[src/rtl/uart_tx_buffered_pkg.sv]
// Shared UART transmit definitions: FSM state encoding and frame constants.
package uart_tx_buffered_pkg;

    typedef enum logic [1:0] {
        IDLE  = 2'd0,
        START = 2'd1,
        DATA  = 2'd2,
        STOP  = 2'd3
    } tx_state_e;

    localparam int DATA_BITS            = 8;
    localparam int DEFAULT_CLKS_PER_BIT = 434;

endpackage

[src/rtl/uart_tx_buffered_byte_fifo.sv]
// Synchronous byte FIFO; an extra count bit separates full from empty.
module uart_tx_buffered_byte_fifo #(
    parameter int FIFO_DEPTH = 4,
    parameter int FIFO_AW    = 2
) (
    input  logic       clk,
    input  logic       reset,
    input  logic       push_i,
    input  logic [7:0] din_i,
    input  logic       pop_i,
    output logic [7:0] dout_o,
    output logic       full_o,
    output logic       empty_o
);

    logic [7:0]         mem_q [FIFO_DEPTH];
    logic [FIFO_AW-1:0] wptr_q, wptr_d;
    logic [FIFO_AW-1:0] rptr_q, rptr_d;
    logic [FIFO_AW:0]   count_q, count_d;
    logic               do_push, do_pop;

    assign full_o  = (count_q == (FIFO_AW+1)'(FIFO_DEPTH));
    assign empty_o = (count_q == '0);
    assign dout_o  = mem_q[rptr_q];

    // A push while full is refused even if a pop frees a slot in the same cycle.
    assign do_push = push_i & ~full_o;
    assign do_pop  = pop_i & ~empty_o;

    always_comb begin
        wptr_d  = do_push ? wptr_q + 1'b1 : wptr_q;
        rptr_d  = do_pop  ? rptr_q + 1'b1 : rptr_q;
        count_d = count_q;
        if (do_push && !do_pop) begin
            count_d = count_q + 1'b1;
        end else if (do_pop && !do_push) begin
            count_d = count_q - 1'b1;
        end
    end

    always_ff @(posedge clk) begin
        if (reset) begin
            wptr_q  <= '0;
            rptr_q  <= '0;
            count_q <= '0;
        end else begin
            wptr_q  <= wptr_d;
            rptr_q  <= rptr_d;
            count_q <= count_d;
        end
    end

    always_ff @(posedge clk) begin
        if (do_push) begin
            mem_q[wptr_q] <= din_i;
        end
    end

endmodule

[src/rtl/uart_tx_buffered.sv]
// Buffered 8N1 UART transmitter: byte FIFO feeding a start/data/stop FSM,
// with back-to-back frames when bytes are queued.
module uart_tx_buffered
    import uart_tx_buffered_pkg::*;
#(
    parameter int CLKS_PER_BIT = DEFAULT_CLKS_PER_BIT,
    parameter int FIFO_DEPTH   = 4,
    parameter int FIFO_AW      = 2
) (
    input  logic       clk,
    input  logic       reset,
    input  logic       TxEn,
    input  logic [7:0] TxData,
    output logic       Tx,
    output logic       TxBusy,
    output logic       TxDone,
    output logic       FifoFull,
    output logic       Overflow
);

    localparam int                BAUD_W    = (CLKS_PER_BIT > 1) ? $clog2(CLKS_PER_BIT) : 1;
    localparam logic [BAUD_W-1:0] BAUD_LAST = BAUD_W'(CLKS_PER_BIT - 1);
    localparam logic [2:0]        BIT_LAST  = 3'(DATA_BITS - 1);

    tx_state_e         state_q, state_d;
    logic [BAUD_W-1:0] baud_q, baud_d;
    logic [2:0]        bit_q, bit_d;
    logic [7:0]        shreg_q, shreg_d;
    logic              tx_q, tx_d;
    logic              ovf_q, ovf_d;
    logic              baud_last, load;
    logic              fifo_empty, fifo_full;
    logic [7:0]        fifo_dout;

    uart_tx_buffered_byte_fifo #(
        .FIFO_DEPTH (FIFO_DEPTH),
        .FIFO_AW    (FIFO_AW)
    ) u_fifo (
        .clk     (clk),
        .reset   (reset),
        .push_i  (TxEn),
        .din_i   (TxData),
        .pop_i   (load),
        .dout_o  (fifo_dout),
        .full_o  (fifo_full),
        .empty_o (fifo_empty)
    );

    assign baud_last = (baud_q == BAUD_LAST);

    always_ff @(posedge clk) begin
        if (reset) begin
            state_q <= IDLE;
        end else begin
            state_q <= state_d;
        end
    end

    always_comb begin
        state_d = state_q;
        case (state_q)
            IDLE:    if (!fifo_empty) state_d = START;
            START:   if (baud_last) state_d = DATA;
            DATA:    if (baud_last && bit_q == BIT_LAST) state_d = STOP;
            STOP:    if (baud_last) state_d = fifo_empty ? IDLE : START;
            default: state_d = IDLE;
        endcase
    end

    // Loading in the final stop cycle chains the next frame with no idle gap.
    always_comb begin
        load   = ((state_q == IDLE) || (state_q == STOP && baud_last)) && !fifo_empty;
        TxDone = (state_q == STOP) && baud_last;
        TxBusy = (state_q != IDLE) || !fifo_empty;
        case (state_d)
            START:   tx_d = 1'b0;
            DATA:    tx_d = shreg_d[0];
            default: tx_d = 1'b1;
        endcase
    end

    always_comb begin
        baud_d  = (state_q == IDLE || baud_last) ? '0 : baud_q + 1'b1;
        bit_d   = (state_q == DATA) ? (baud_last ? bit_q + 1'b1 : bit_q) : 3'd0;
        shreg_d = shreg_q;
        if (load) begin
            shreg_d = fifo_dout;
        end else if (state_q == DATA && baud_last) begin
            shreg_d = shreg_q >> 1;
        end
        ovf_d   = TxEn & fifo_full;
    end

    always_ff @(posedge clk) begin
        if (reset) begin
            baud_q <= '0;
            bit_q  <= '0;
            tx_q   <= 1'b1;
            ovf_q  <= 1'b0;
        end else begin
            baud_q <= baud_d;
            bit_q  <= bit_d;
            tx_q   <= tx_d;
            ovf_q  <= ovf_d;
        end
    end

    always_ff @(posedge clk) begin
        shreg_q <= shreg_d;
    end

    assign Tx       = tx_q;
    assign FifoFull = fifo_full;
    assign Overflow = ovf_q;

endmodule
[config.mk]
export PLATFORM = asap7
export DESIGN_NAME = uart_tx_buffered
export DESIGN_NICKNAME = d
export VERILOG_FILES = /design/src/rtl/uart_tx_buffered_pkg.sv /design/src/rtl/uart_tx_buffered_byte_fifo.sv /design/src/rtl/uart_tx_buffered.sv
export SDC_FILE = /design/constraint.sdc
export NUM_CORES = 1
export LEC_CHECK = 0
export BUFFER_PORTS_ARGS = -buffer_cell BUFx3_ASAP7_75t_R
export CAP_MARGIN = 10
export CORE_UTILIZATION = 50
export CORNER = BC
export DETAILED_ROUTE_END_ITERATION = 8
export PLACE_DENSITY = 0.8
export SYNTH_ARGS = -nofsm -noshare
export SYNTH_HDL_FRONTEND = slang
export SYNTH_SLANG_ARGS = --single-unit
[constraint.sdc]
# times in ps, capacitances in fF
create_clock -name clk -period 270 [get_ports clk]
set_input_delay 40.5 -clock clk [delete_from_list [all_inputs] [get_ports clk]]
set_output_delay 40.5 -clock clk [all_outputs]
set_load 1 [all_outputs]
==> impl_summary.log, run 1 <==
INFO  metric ys.warnings.count = 1
INFO  metric fin_hold_ws = 4.38 ps
INFO  metric setup-tns-final = 0 ps
INFO  metric syn_nets = 346
INFO  metric gr-total-overflow = 0
INFO  metric synth_cell_type_count = 28
INFO  metric cap_viol_max_count = 0
INFO  metric holdBufCountCts = 0
INFO  metric placeableCoreArea = 84.8 um^2
INFO  metric post_synthesis_instance_area = 43.2 um^2
INFO  metric power_density = 30600 nW/um^2
INFO  metric buffer_ports.inserted = 15
INFO  metric syn_avg_cell_area = 0.129 um^2
INFO  metric grt_pass1_vias = 2565
INFO  metric outcome = completed
INFO  metric grt_setup_unrepaired = no
INFO  metric final_cell_count_no_fill = 418
INFO  metric grt_start_max_net_pins = 33
INFO  metric total_wirelength_of_the_detailed_routed_design = 649 um
INFO  metric tcrit_tclk_final = 88.1%
INFO  metric firstDrtPassIters = 4
INFO  metric post-route-worst-setup-slack = 32.2 ps
INFO  metric finalWeightedCongestion = 0.526
INFO  metric detail_route.iter0.violations = 67
INFO  metric postSynth.topFlopCell = DFFHQNx1
INFO  metric die_height = 11.3 um
INFO  metric total_switching_power = 0.000433 W
INFO  metric min_period = 238 ps
INFO  metric timing.fmax = 4200 MHz
INFO  metric route.detailed.wl_per_inst = 1.55 um
INFO  metric power_frac_seq = 44.2%
INFO  metric dp.final_hpwl = 442 um
INFO  metric post-route-drc-count = 0
INFO  metric synth_async_sr_flop_share = 0%
INFO  metric number_of_buffers_created_by_cts = 9
INFO  metric count_of_fill_cells_added_during_filler_insertion = 422
INFO  metric r2r.worst_path.cells = 6
INFO  metric floorplan.io_pins = 16
INFO  metric post_cts_resized = 0
INFO  metric placement_rows = 34
INFO  metric final_nets = 356
INFO  metric post_drt_via_cell_ratio = 6.67
INFO  metric postSynthRegisterBits = 65
INFO  metric ir_drop = 8.47 mV
INFO  metric data_arrival_time_of_the_critical_path = 197 ps
INFO  metric relSlewSlack = 65.5%
INFO  metric final-max-slew-violation-count = 0
INFO  metric worst-setup-path-type = flop to output pin
INFO  metric report.final.setup_viol = 0
INFO  metric dp_worst_setup_slack = 46.6 ps
INFO  metric critical_path_required = 230 ps
INFO  metric leakage = 28.2 nW
INFO  metric chipWidth = 11.3 um
INFO  metric path_category_of_the_worst_min_delay_check = input port to flop
INFO  metric cts.repair_timing.setup_buffer_count = 0
INFO  metric antenna_cells_inserted = 0
INFO  metric timing.critical_path.from_type = flop
INFO  metric dp_cells = 402
INFO  metric comb_power_share = 33.0%
INFO  metric grt_pass1_wl = 1070 um
INFO  metric clk_pin_slew_worst_paths = 25 ps
INFO  metric finalHoldViolCount = 0
INFO  metric sw_frac_of_total = 29.9%
INFO  metric hold_depth = 2
INFO  metric synthesis_to_layout_area_growth = 9.59%
INFO  metric htreeDepth = 3
INFO  metric layout-drive-gt1-share = 26.9%
INFO  metric worst_slew_pin_slew = 110 ps
INFO  metric synth_cells = 335
INFO  metric worst_setup_path_end_kind = output pin
INFO  metric fp.dieArea = 128 um^2
INFO  metric power_frac_clock = 22.9%
INFO  metric grt_util_all_layers = 6.60%
INFO  metric initial_core_util = 50.9%
INFO  metric worst-path-max-fanout = 5
INFO  metric worstSkewPairLatency = 46 ps
INFO  metric clock_sink_count = 65
INFO  metric via_count = 2786
INFO  metric fin_worst_skew = 4.35 ps
INFO  metric cell_internal_pwr = 0.00101 W
INFO  metric cts_root_buf = BUFx2
INFO  metric tritoncts = built
INFO  metric ys_seq_area_share = 43.9%
INFO  metric ctsLongestPathBuffers = 2
INFO  metric route.antenna.remaining_nets = 0
==> power by group through the flow <==
stage | logic [W] | registers (W) | clock network [W]
6_report | 0.000477 | 0.000639 | 0.000331
2_1_floorplan | 0.000444 | 0.000642 | 0
3_3_place_gp | 0.000468 | 0.000653 | 0
4_1_cts | 0.000476 | 0.000639 | 0.000333
5_1_grt | 0.000500 | 0.000645 | 0.000343
3_5_place_dp | 0.000474 | 0.000654 | 0
==> final timing paths <==
kind                      to  startpoint  slack [ps]
setup / recovery      TxDone   baud_q[4]          32
setup reg to reg  shreg_q[3]   baud_q[4]          46
hold reg to reg   shreg_q[7]  shreg_q[7]          43
hold / removal      Overflow        TxEn           4
==> flip-flops by register name (all words and copies together), names as in the netlist, 2 cells and up, named ones only <==
| name | flops |
|---|---|
| u_fifo.wptr_q | 2 |
| u_fifo.mem_q | 32 |
| u_fifo.rptr_q | 2 |
| baud_q | 9 |
| u_fifo.count_q | 3 |
| bit_q | 3 |
| state_q | 2 |
| shreg_q | 8 |
==> placed cells by master (no fill, tap or decap), types with 2 or more instances in the layout <==
cell	Yosys	final
OR4x1	5	5
NAND2x1	25	25
AOI21x1	2	2
OR5x1	4	4
AND2x2	8	8
OA211x2	17	17
XOR2x2	4	4
BUFx4f	0	3
DFFHQNx1	65	65
AO221x2	6	6
BUFx3	8	16
OAI21x1	3	3
XNOR2x2	4	4
BUFx24	0	2
NAND3x1	2	2
OA21x2	13	13
OR2x2	6	6
INVx1	45	45
AND3x1	22	22
BUFx2	8	9
NOR2x1	36	36
AO21x1	35	35
OR3x1	8	8
OR3x4	3	3
==> through the flow <==
stage               cell area [um^2]  utilization (%)  power, W
CTS                             47.3             55.8   0.00145
global placement                45.1             53.2   0.00112
detailed placement              45.1             53.2   0.00113
finish                          47.3             55.8   0.00145
global route                    47.3             55.8   0.00149
floorplan                       43.2                -   0.00109
==> routing by layer <==
layer	GRT usage (%)	vias to the layer above	routed length (um)
M7	0	-	0
M6	0	0	0
M5	1.91	0	16
M4	2.29	19	55
M3	12.9	132	307
M2	15.1	1501	270
M1	-	1134	-
==> worst max-delay path, cell delays in order, from the launching register on <==
cell,delay (ps)
DFFHQNx1,51
OR2x2,23
OR3x4,32
OR4x1,27
INVx1,7
BUFx3,12
==> synth_stat cells, drive strengths merged, types with 3 or more instances <==
cell type	count	share of area, %
NAND2	25	5.1
AND2	8	1.6
OR3	11	2.5
OA211	17	4.6
OA21	13	3.1
OR5	4	1.1
BUF	17	3.3
XNOR2	5	1.9
OAI21	3	0.81
AO221	6	2.2
XOR2	4	1.5
AO21	35	7.1
OR2	6	1.2
AND3	22	4.5
OR4	5	1.2
DFFHQN	65	44
NOR2	37	7.6
INV	45	4.6
==> area by class of cell <==
cell class / instances / area, um^2 / share of cell area (%)
repair buffers: 16 / 1.40 / 2.96
clock inverters: 1 / 0.0729 / 0.154
flip-flops and latches: 65 / 19.0 / 40.1
clock buffers: 15 / 2.11 / 4.47
multi-input cells: 208 / 20.8 / 44.0
well taps: 68 / 1.98 / 4.19
inverters: 45 / 1.97 / 4.16
==> logic make-up after synthesis <==
family,after synthesis,share of synthesized area (%)
AOI/OAI and AO/OA,77,18.8
DFF,65,43.9
xor gates and xnor gates,9,3.38
buffers and inverters,62,7.87
and+or+nand+nor,122,26.0
(Power assumes the default switching activity.)
==> inputs of run 2 (changes only) <==
Settings changed: CORE_UTILIZATION 50 to 33, PLACE_DENSITY 0.8 to 0.61.
==> impl_summary.log, run 2 (synthesis gave the netlist of run 1 again) <==
INFO  metric final_core_util = 36.5% (-19 points)
INFO  metric chipWidth = 13.4 um (+19%)
INFO  metric grt_pass1_vias = 2439 (-4.9%)
INFO  metric total_wirelength_of_the_detailed_routed_design = 661 um (+1.8%)
INFO  metric worst-path-max-fanout = 5 (unchanged)
INFO  metric final_nets = 357 (+0.28%)
INFO  metric dp.final_hpwl = 470 um (+6.4%)
INFO  metric buffer_ports.inserted = 15 (unchanged)
INFO  metric fp.dieArea = 181 um^2 (+42%)
INFO  metric worst_slew_pin_slew = 112 ps (+1.20 ps)
INFO  metric finalWeightedCongestion = 0.525 (-0.15%)
INFO  metric grt_setup_unrepaired = no
INFO  metric number_of_buffers_created_by_cts = 9 (unchanged)
INFO  metric critical_path_cell_list = OR2x2, OR3x4, OR4x1, INVx1, BUFx3
INFO  metric setup-tns-final = 0 ps (unchanged)
INFO  metric data_arrival_time_of_the_critical_path = 197 ps (about the same)
INFO  metric worst-setup-path-type = flop to output pin
INFO  metric holdBufCountCts = 0 (unchanged)
INFO  metric report.final.setup_viol = 0 (unchanged)
INFO  metric placement_rows = 42 (+24%)
INFO  metric via_count = 2655 (-4.7%)
INFO  metric synthesis_to_layout_area_growth = 9.36%
INFO  metric timing.critical_path.from_type = flop
INFO  metric critical_path_buf_inv_count = 2 (unchanged)
INFO  metric hold_depth = 2 (unchanged)
INFO  metric grt_start_max_net_pins = 33 (unchanged)
INFO  metric route.detailed.wl_per_inst = 1.53 um (-1.7%)
INFO  metric tritoncts = built
INFO  metric r2r.worst_path.cells = 6 (unchanged)
INFO  metric grt_util_all_layers = 4.78% (-1.8 points)
INFO  metric layout-drive-gt1-share = 26.6% (-0.21 points)
INFO  metric slowest_stage = DFFHQNx1
INFO  metric worst_r2r_endpoint = shreg_q[6]
INFO  metric post_drt_via_cell_ratio = 6.13 (-8.0%)
INFO  metric timing.rr.start = baud_q[4]
INFO  metric outcome = completed
INFO  metric fin_worst_skew = 2.64 ps (-1.71 ps)
INFO  metric leakage = 27.7 nW (-2.0%)
INFO  metric gr-total-overflow = 0 (unchanged)
INFO  metric initial_core_util = 33.4% (-18 points)
INFO  metric crit_path_start = baud_q[4]
INFO  metric path_delay_family = simple AND/OR/NAND/NOR gates
INFO  metric timing.fmax = 4210 MHz (+0.13%)
INFO  metric detail_route.iter0.violations = 59 (-12%)
INFO  metric critical_path.endpoint = TxDone
INFO  metric ir_drop = 5.81 mV (-31%)
INFO  metric count_of_fill_cells_added_during_filler_insertion = 613 (+45%)
INFO  metric worstSkewPairLatency = 46 ps (about the same)
INFO  metric tcrit_tclk_final = 88.0% (-0.11 points)
INFO  metric power_density = 28900 nW/um^2 (-5.4%)
INFO  metric reg.largest.list = u_fifo.mem_q: 32 flops, baud_q: 9 flops, shreg_q: 8 flops
INFO  metric clock_sink_count = 65 (unchanged)
INFO  metric die_height = 13.4 um (+19%)
INFO  metric relSlewSlack = 65.1% (-0.37 points)
INFO  metric flip_flop_count_of_the_largest_register_all_copies_and_words_added = 32 (unchanged)
INFO  metric floorplan.io_pins = 16 (unchanged)
INFO  metric firstDrtPassIters = 2 (-2)
INFO  metric htreeDepth = 3 (unchanged)
INFO  metric final-max-slew-violation-count = 0 (unchanged)
INFO  metric route.antenna.remaining_nets = 0 (unchanged)
INFO  metric reg2reg_slack = 50 ps (+4 ps)
INFO  metric ctsLongestPathBuffers = 2 (unchanged)
INFO  metric placeableCoreArea = 129 um^2 (+52%)
INFO  metric cts_root_buf = BUFx4
INFO  metric biggest_register = u_fifo.mem_q
INFO  metric post-route-drc-count = 0 (unchanged)
INFO  metric path_depth = 5 (unchanged)
INFO  metric total_power = 0.00137 W (-5.6%)
INFO  metric cts.repair_timing.setup_buffer_count = 0 (unchanged)
INFO  metric path_category_of_the_worst_min_delay_check = input port to flop
INFO  metric grt_pass1_wl = 1080 um (+1.0%)
INFO  metric finalHoldViolCount = 0 (unchanged)
INFO  metric clk_pin_slew_worst_paths = 15 ps (-9 ps)
INFO  metric post_cts_resized = 0 (unchanged)
INFO  metric min_period = 238 ps (-0.310 ps)
INFO  metric layout_commonest_cell = DFFHQNx1
INFO  metric worst_setup_path_end_kind = output pin
INFO  metric critical_path_required = 230 ps (about the same)
INFO  metric critical_path.max_stage_delay = 49 ps (-2 ps)
INFO  metric layout_common_cells = DFFHQNx1 (65), INVx1 (45), NOR2x1 (36), AO21x1 (35), NAND2x1 (25)
INFO  metric antenna_cells_inserted = 0 (unchanged)
INFO  metric cap_viol_max_count = 0 (unchanged)
-- run 2: report_power, final --
part | internal, W | switching, W
clock network | 0.000126 | 0.000126
registers | 0.000557 | 0.0000828
logic | 0.000263 | 0.000211
-- run 2: routing by layer --
metal | wire [um] | vias up | track usage [%] | part of all wire, %
M1 | - | 1134 | - | -
M2 | 296 | 1413 | 11.2 | 45
M3 | 297 | 90 | 8.48 | 45
M4 | 46 | 18 | 1.73 | 7.0
M5 | 20 | 0 | 2.18 | 3.0
M6 | 0 | 0 | 0 | 0
M7 | 0 | - | 0 | 0
-- run 2: how the worst min path moves through the flow --
stage | startpoint | end | slack (ps)
2_1_floorplan | reset | state_q[0] | 37
4_1_cts | reset | state_q[0] | 5
6_report | reset | state_q[0] | 6
3_5_place_dp | shreg_q[7] | shreg_q[7] | 42
5_1_grt | reset | state_q[0] | 4
3_3_place_gp | shreg_q[7] | shreg_q[7] | 42
-- run 2: metrics by stage --
step	hold WS (ps)	instances	cell area, um^2	setup slack, ps
final	5.65	433	47.2	32.5
after global routing	4.12	433	47.2	24.8
after CTS	4.61	433	47.2	30.3
after detailed placement	42.2	419	45.7	46.9
after global placement	42.1	419	45.7	50.9
after floorplan	36.9	335	43.2	65.2
-- run 2: cell type report --
type	count	area (um^2)	share of cell area [%]
inverter	45	1.97	4.17
clock inverter	2	0.146	0.309
sequential	65	19.0	40.1
timing repair buffer	17	1.49	3.15
tap	84	2.45	5.19
multi-input combinational	208	20.8	44.1
clock buffer	12	1.39	2.93
==> inputs of run 3 (changes only) <==
Settings changed: GPL_TIMING_DRIVEN from default to 0, REMOVE_ABC_BUFFERS from default to 1.
==> impl_summary.log, run 3 (synthesis gave the netlist of run 1 again) <==
INFO  metric critical_path_cell_list = OR2x2, OR3x4, OR4x1, INVx1, BUFx3
INFO  metric route.detailed.wl_per_inst = 1.52 um (-0.30%)
INFO  metric timing.critical_path.from_type = flop
INFO  metric layout-drive-gt1-share = 26.6% (unchanged)
INFO  metric detailroute.wirelength.m3 = 300 um (+1.0%)
INFO  metric critical_path.max_stage_delay = 49 ps (about the same)
INFO  metric route.antenna.remaining_nets = 0 (unchanged)
INFO  metric dr_wl_m4 = 31 um (-33%)
INFO  metric data_arrival_time_of_the_critical_path = 197 ps (about the same)
INFO  metric post-route-drc-count = 0 (unchanged)
INFO  metric finalHoldViolCount = 0 (unchanged)
INFO  metric reg2reg_slack = 44 ps (-6 ps)
INFO  metric chipWidth = 13.4 um (unchanged)
INFO  metric dp.final_hpwl = 444 um (-5.6%)
INFO  metric layout_commonest_cell = DFFHQNx1
INFO  metric die_height = 13.4 um (unchanged)
INFO  metric tritoncts = built
INFO  metric post_drt_via_cell_ratio = 6.09 (-0.72%)
INFO  metric detail_route.iter0.violations = 50 (-15%)
INFO  metric worst_setup_path_end_kind = output pin
INFO  metric firstDrtPassIters = 4 (+2)
INFO  metric placement_rows = 42 (unchanged)
INFO  metric final_nets = 355 (-0.56%)
INFO  metric worstSkewPairLatency = 46 ps (about the same)
INFO  metric worst-setup-path-type = flop to output pin
INFO  metric relSlewSlack = 38.2% (-27 points)
INFO  metric report.final.setup_viol = 0 (unchanged)
INFO  metric fin_worst_skew = 2.56 ps (-0.0858 ps)
INFO  metric cts.repair_timing.setup_buffer_count = 0 (unchanged)
INFO  metric flip_flop_count_of_the_largest_register_all_copies_and_words_added = 32 (unchanged)
INFO  metric min_delay_worst_endpoint = state_q[0]
INFO  metric timing.fmax = 4210 MHz (about the same)
INFO  metric biggest_register = u_fifo.mem_q
INFO  metric tcrit_tclk_final = 87.9% (about the same)
INFO  metric slowest_stage = DFFHQNx1
INFO  metric cts_root_buf = BUFx4
INFO  metric worst_slew_pin_slew = 198 ps (+86.4 ps)
INFO  metric leakage = 28.0 nW (+1.0%)
INFO  metric holdBufCountCts = 0 (unchanged)
INFO  metric fin_hold_ws = 4.09 ps (-1.56 ps)
INFO  metric synthesis_to_layout_area_growth = 10.2%
INFO  metric worst-path-max-fanout = 5 (unchanged)
INFO  metric grt_pass1_vias = 2469 (+1.2%)
INFO  metric final-max-slew-violation-count = 0 (unchanged)
INFO  metric hold_depth = 2 (unchanged)
INFO  metric min_period = 237 ps (-0.118 ps)
INFO  metric grt_start_max_net_pins = 33 (unchanged)
INFO  metric htreeDepth = 3 (unchanged)
INFO  metric setup-tns-final = 0 ps (unchanged)
INFO  metric critical_path_buf_inv_count = 2 (unchanged)
INFO  metric path_category_of_the_worst_min_delay_check = input port to flop
INFO  metric worst_r2r_endpoint = shreg_q[2]
INFO  metric number_of_buffers_created_by_cts = 9 (unchanged)
INFO  metric cap_viol_max_count = 0 (unchanged)
INFO  metric path_delay_family = simple AND/OR/NAND/NOR gates
INFO  metric grt_setup_unrepaired = no
INFO  metric outcome = completed
INFO  metric fp.dieArea = 181 um^2 (unchanged)
INFO  metric layout_common_cells = DFFHQNx1 (65), INVx1 (45), NOR2x1 (36), AO21x1 (35), NAND2x1 (25)
INFO  metric initial_core_util = 33.4% (unchanged)
INFO  metric ir_drop = 5.23 mV (-10%)
INFO  metric power_density = 30100 nW/um^2 (+4.1%)
INFO  metric placeableCoreArea = 129 um^2 (unchanged)
INFO  metric gr-total-overflow = 0 (unchanged)
INFO  metric total_wirelength_of_the_detailed_routed_design = 659 um (-0.30%)
INFO  metric antenna_cells_inserted = 0 (unchanged)
INFO  metric timing.rr.start = baud_q[4]
INFO  metric finalWeightedCongestion = 0.505 (-3.8%)
INFO  metric grt_pass1_wl = 1090 um (+0.37%)
INFO  metric buffer_ports.inserted = 15 (unchanged)
INFO  metric post_cts_resized = 0 (unchanged)
INFO  metric grt_util_all_layers = 4.77% (-0.0090 points)
INFO  metric via_count = 2636 (-0.72%)
INFO  metric clk_pin_slew_worst_paths = 16 ps (about the same)
INFO  metric route.layer.m2.wl = 305 um (+3.0%)
INFO  metric count_of_fill_cells_added_during_filler_insertion = 628 (+2.4%)
INFO  metric worst_min_path_start = reset
INFO  metric critical_path_required = 230 ps (about the same)
INFO  metric r2r.worst_path.cells = 6 (unchanged)
INFO  metric reg.largest.list = u_fifo.mem_q: 32 flops, baud_q: 9 flops, shreg_q: 8 flops
INFO  metric ctsLongestPathBuffers = 2 (unchanged)
INFO  metric floorplan.io_pins = 16 (unchanged)
INFO  metric clock_sink_count = 65 (unchanged)
==> run 3: changes by cell type in the layout (fill, tap and decap cells not counted) <==
cell	before	now
BUFx2	0	1
BUFx24	0	1
BUFx3	17	15
INVx3	2	1
INVx5	0	1
==> run 3: area by class of cell <==
class / count / area [um^2] / share of cell area, %
tap: 84 / 2.45 / 5.15
clock buffer: 14 / 1.90 / 3.98
multi-input combinational: 208 / 20.8 / 43.8
sequential: 65 / 19.0 / 39.8
clock inverter: 2 / 0.175 / 0.368
inverter: 45 / 1.97 / 4.14
timing repair buffer: 15 / 1.31 / 2.76
==> run 3: metrics by stage <==
stage | setup slack, ps | util [%] | cell area (um^2) | instances | total power, W
5_1_grt | 23.3 | 36.8 | 47.6 | 433 | 0.00148
6_report | 32.6 | 36.8 | 47.6 | 433 | 0.00143
4_1_cts | 29.9 | 36.8 | 47.6 | 433 | 0.00144
3_5_place_dp | 41.3 | 35.2 | 45.5 | 417 | 0.00113
2_1_floorplan | 60.5 | - | 41.7 | 318 | 0.00107
3_3_place_gp | 40.0 | 35.2 | 45.5 | 417 | 0.00113
==> run 3: where the power goes <==
group / internal [W] / switching (W)
sequential: 0.000557 / 0.0000962
clock: 0.000180 / 0.000138
combinational: 0.000265 / 0.000196
==> run 3: worst max-delay path by stage <==
stage               slack (ps)  startpoint  cells past startpoint    endpoint
floorplan                   61   baud_q[4]                      6  shreg_q[1]
global placement            40   baud_q[4]                      6  shreg_q[3]
detailed placement          41   baud_q[4]                      6  shreg_q[3]
CTS                         30   baud_q[4]                      5      TxDone
global route                23   baud_q[4]                      5      TxDone
finish                      33   baud_q[4]                      5      TxDone
==> run 3: routing by layer <==
metal	share of wire (%)	vias up	GRT usage, %
M7	0	-	0
M2	46	1397	10.8
M1	-	1132	-
M6	0	0	0
M5	3.2	0	2.32
M4	4.7	23	1.38
M3	46	84	8.89
==> run 3: worst register-to-register path, stage by stage (launching register included) <==
cell and delay [ps]:
DFFHQNx1 49, OR2x2 23, OR5x1 36, OA21x2 28
NOR2x2 30, NOR2x1 29, AO221x2 30
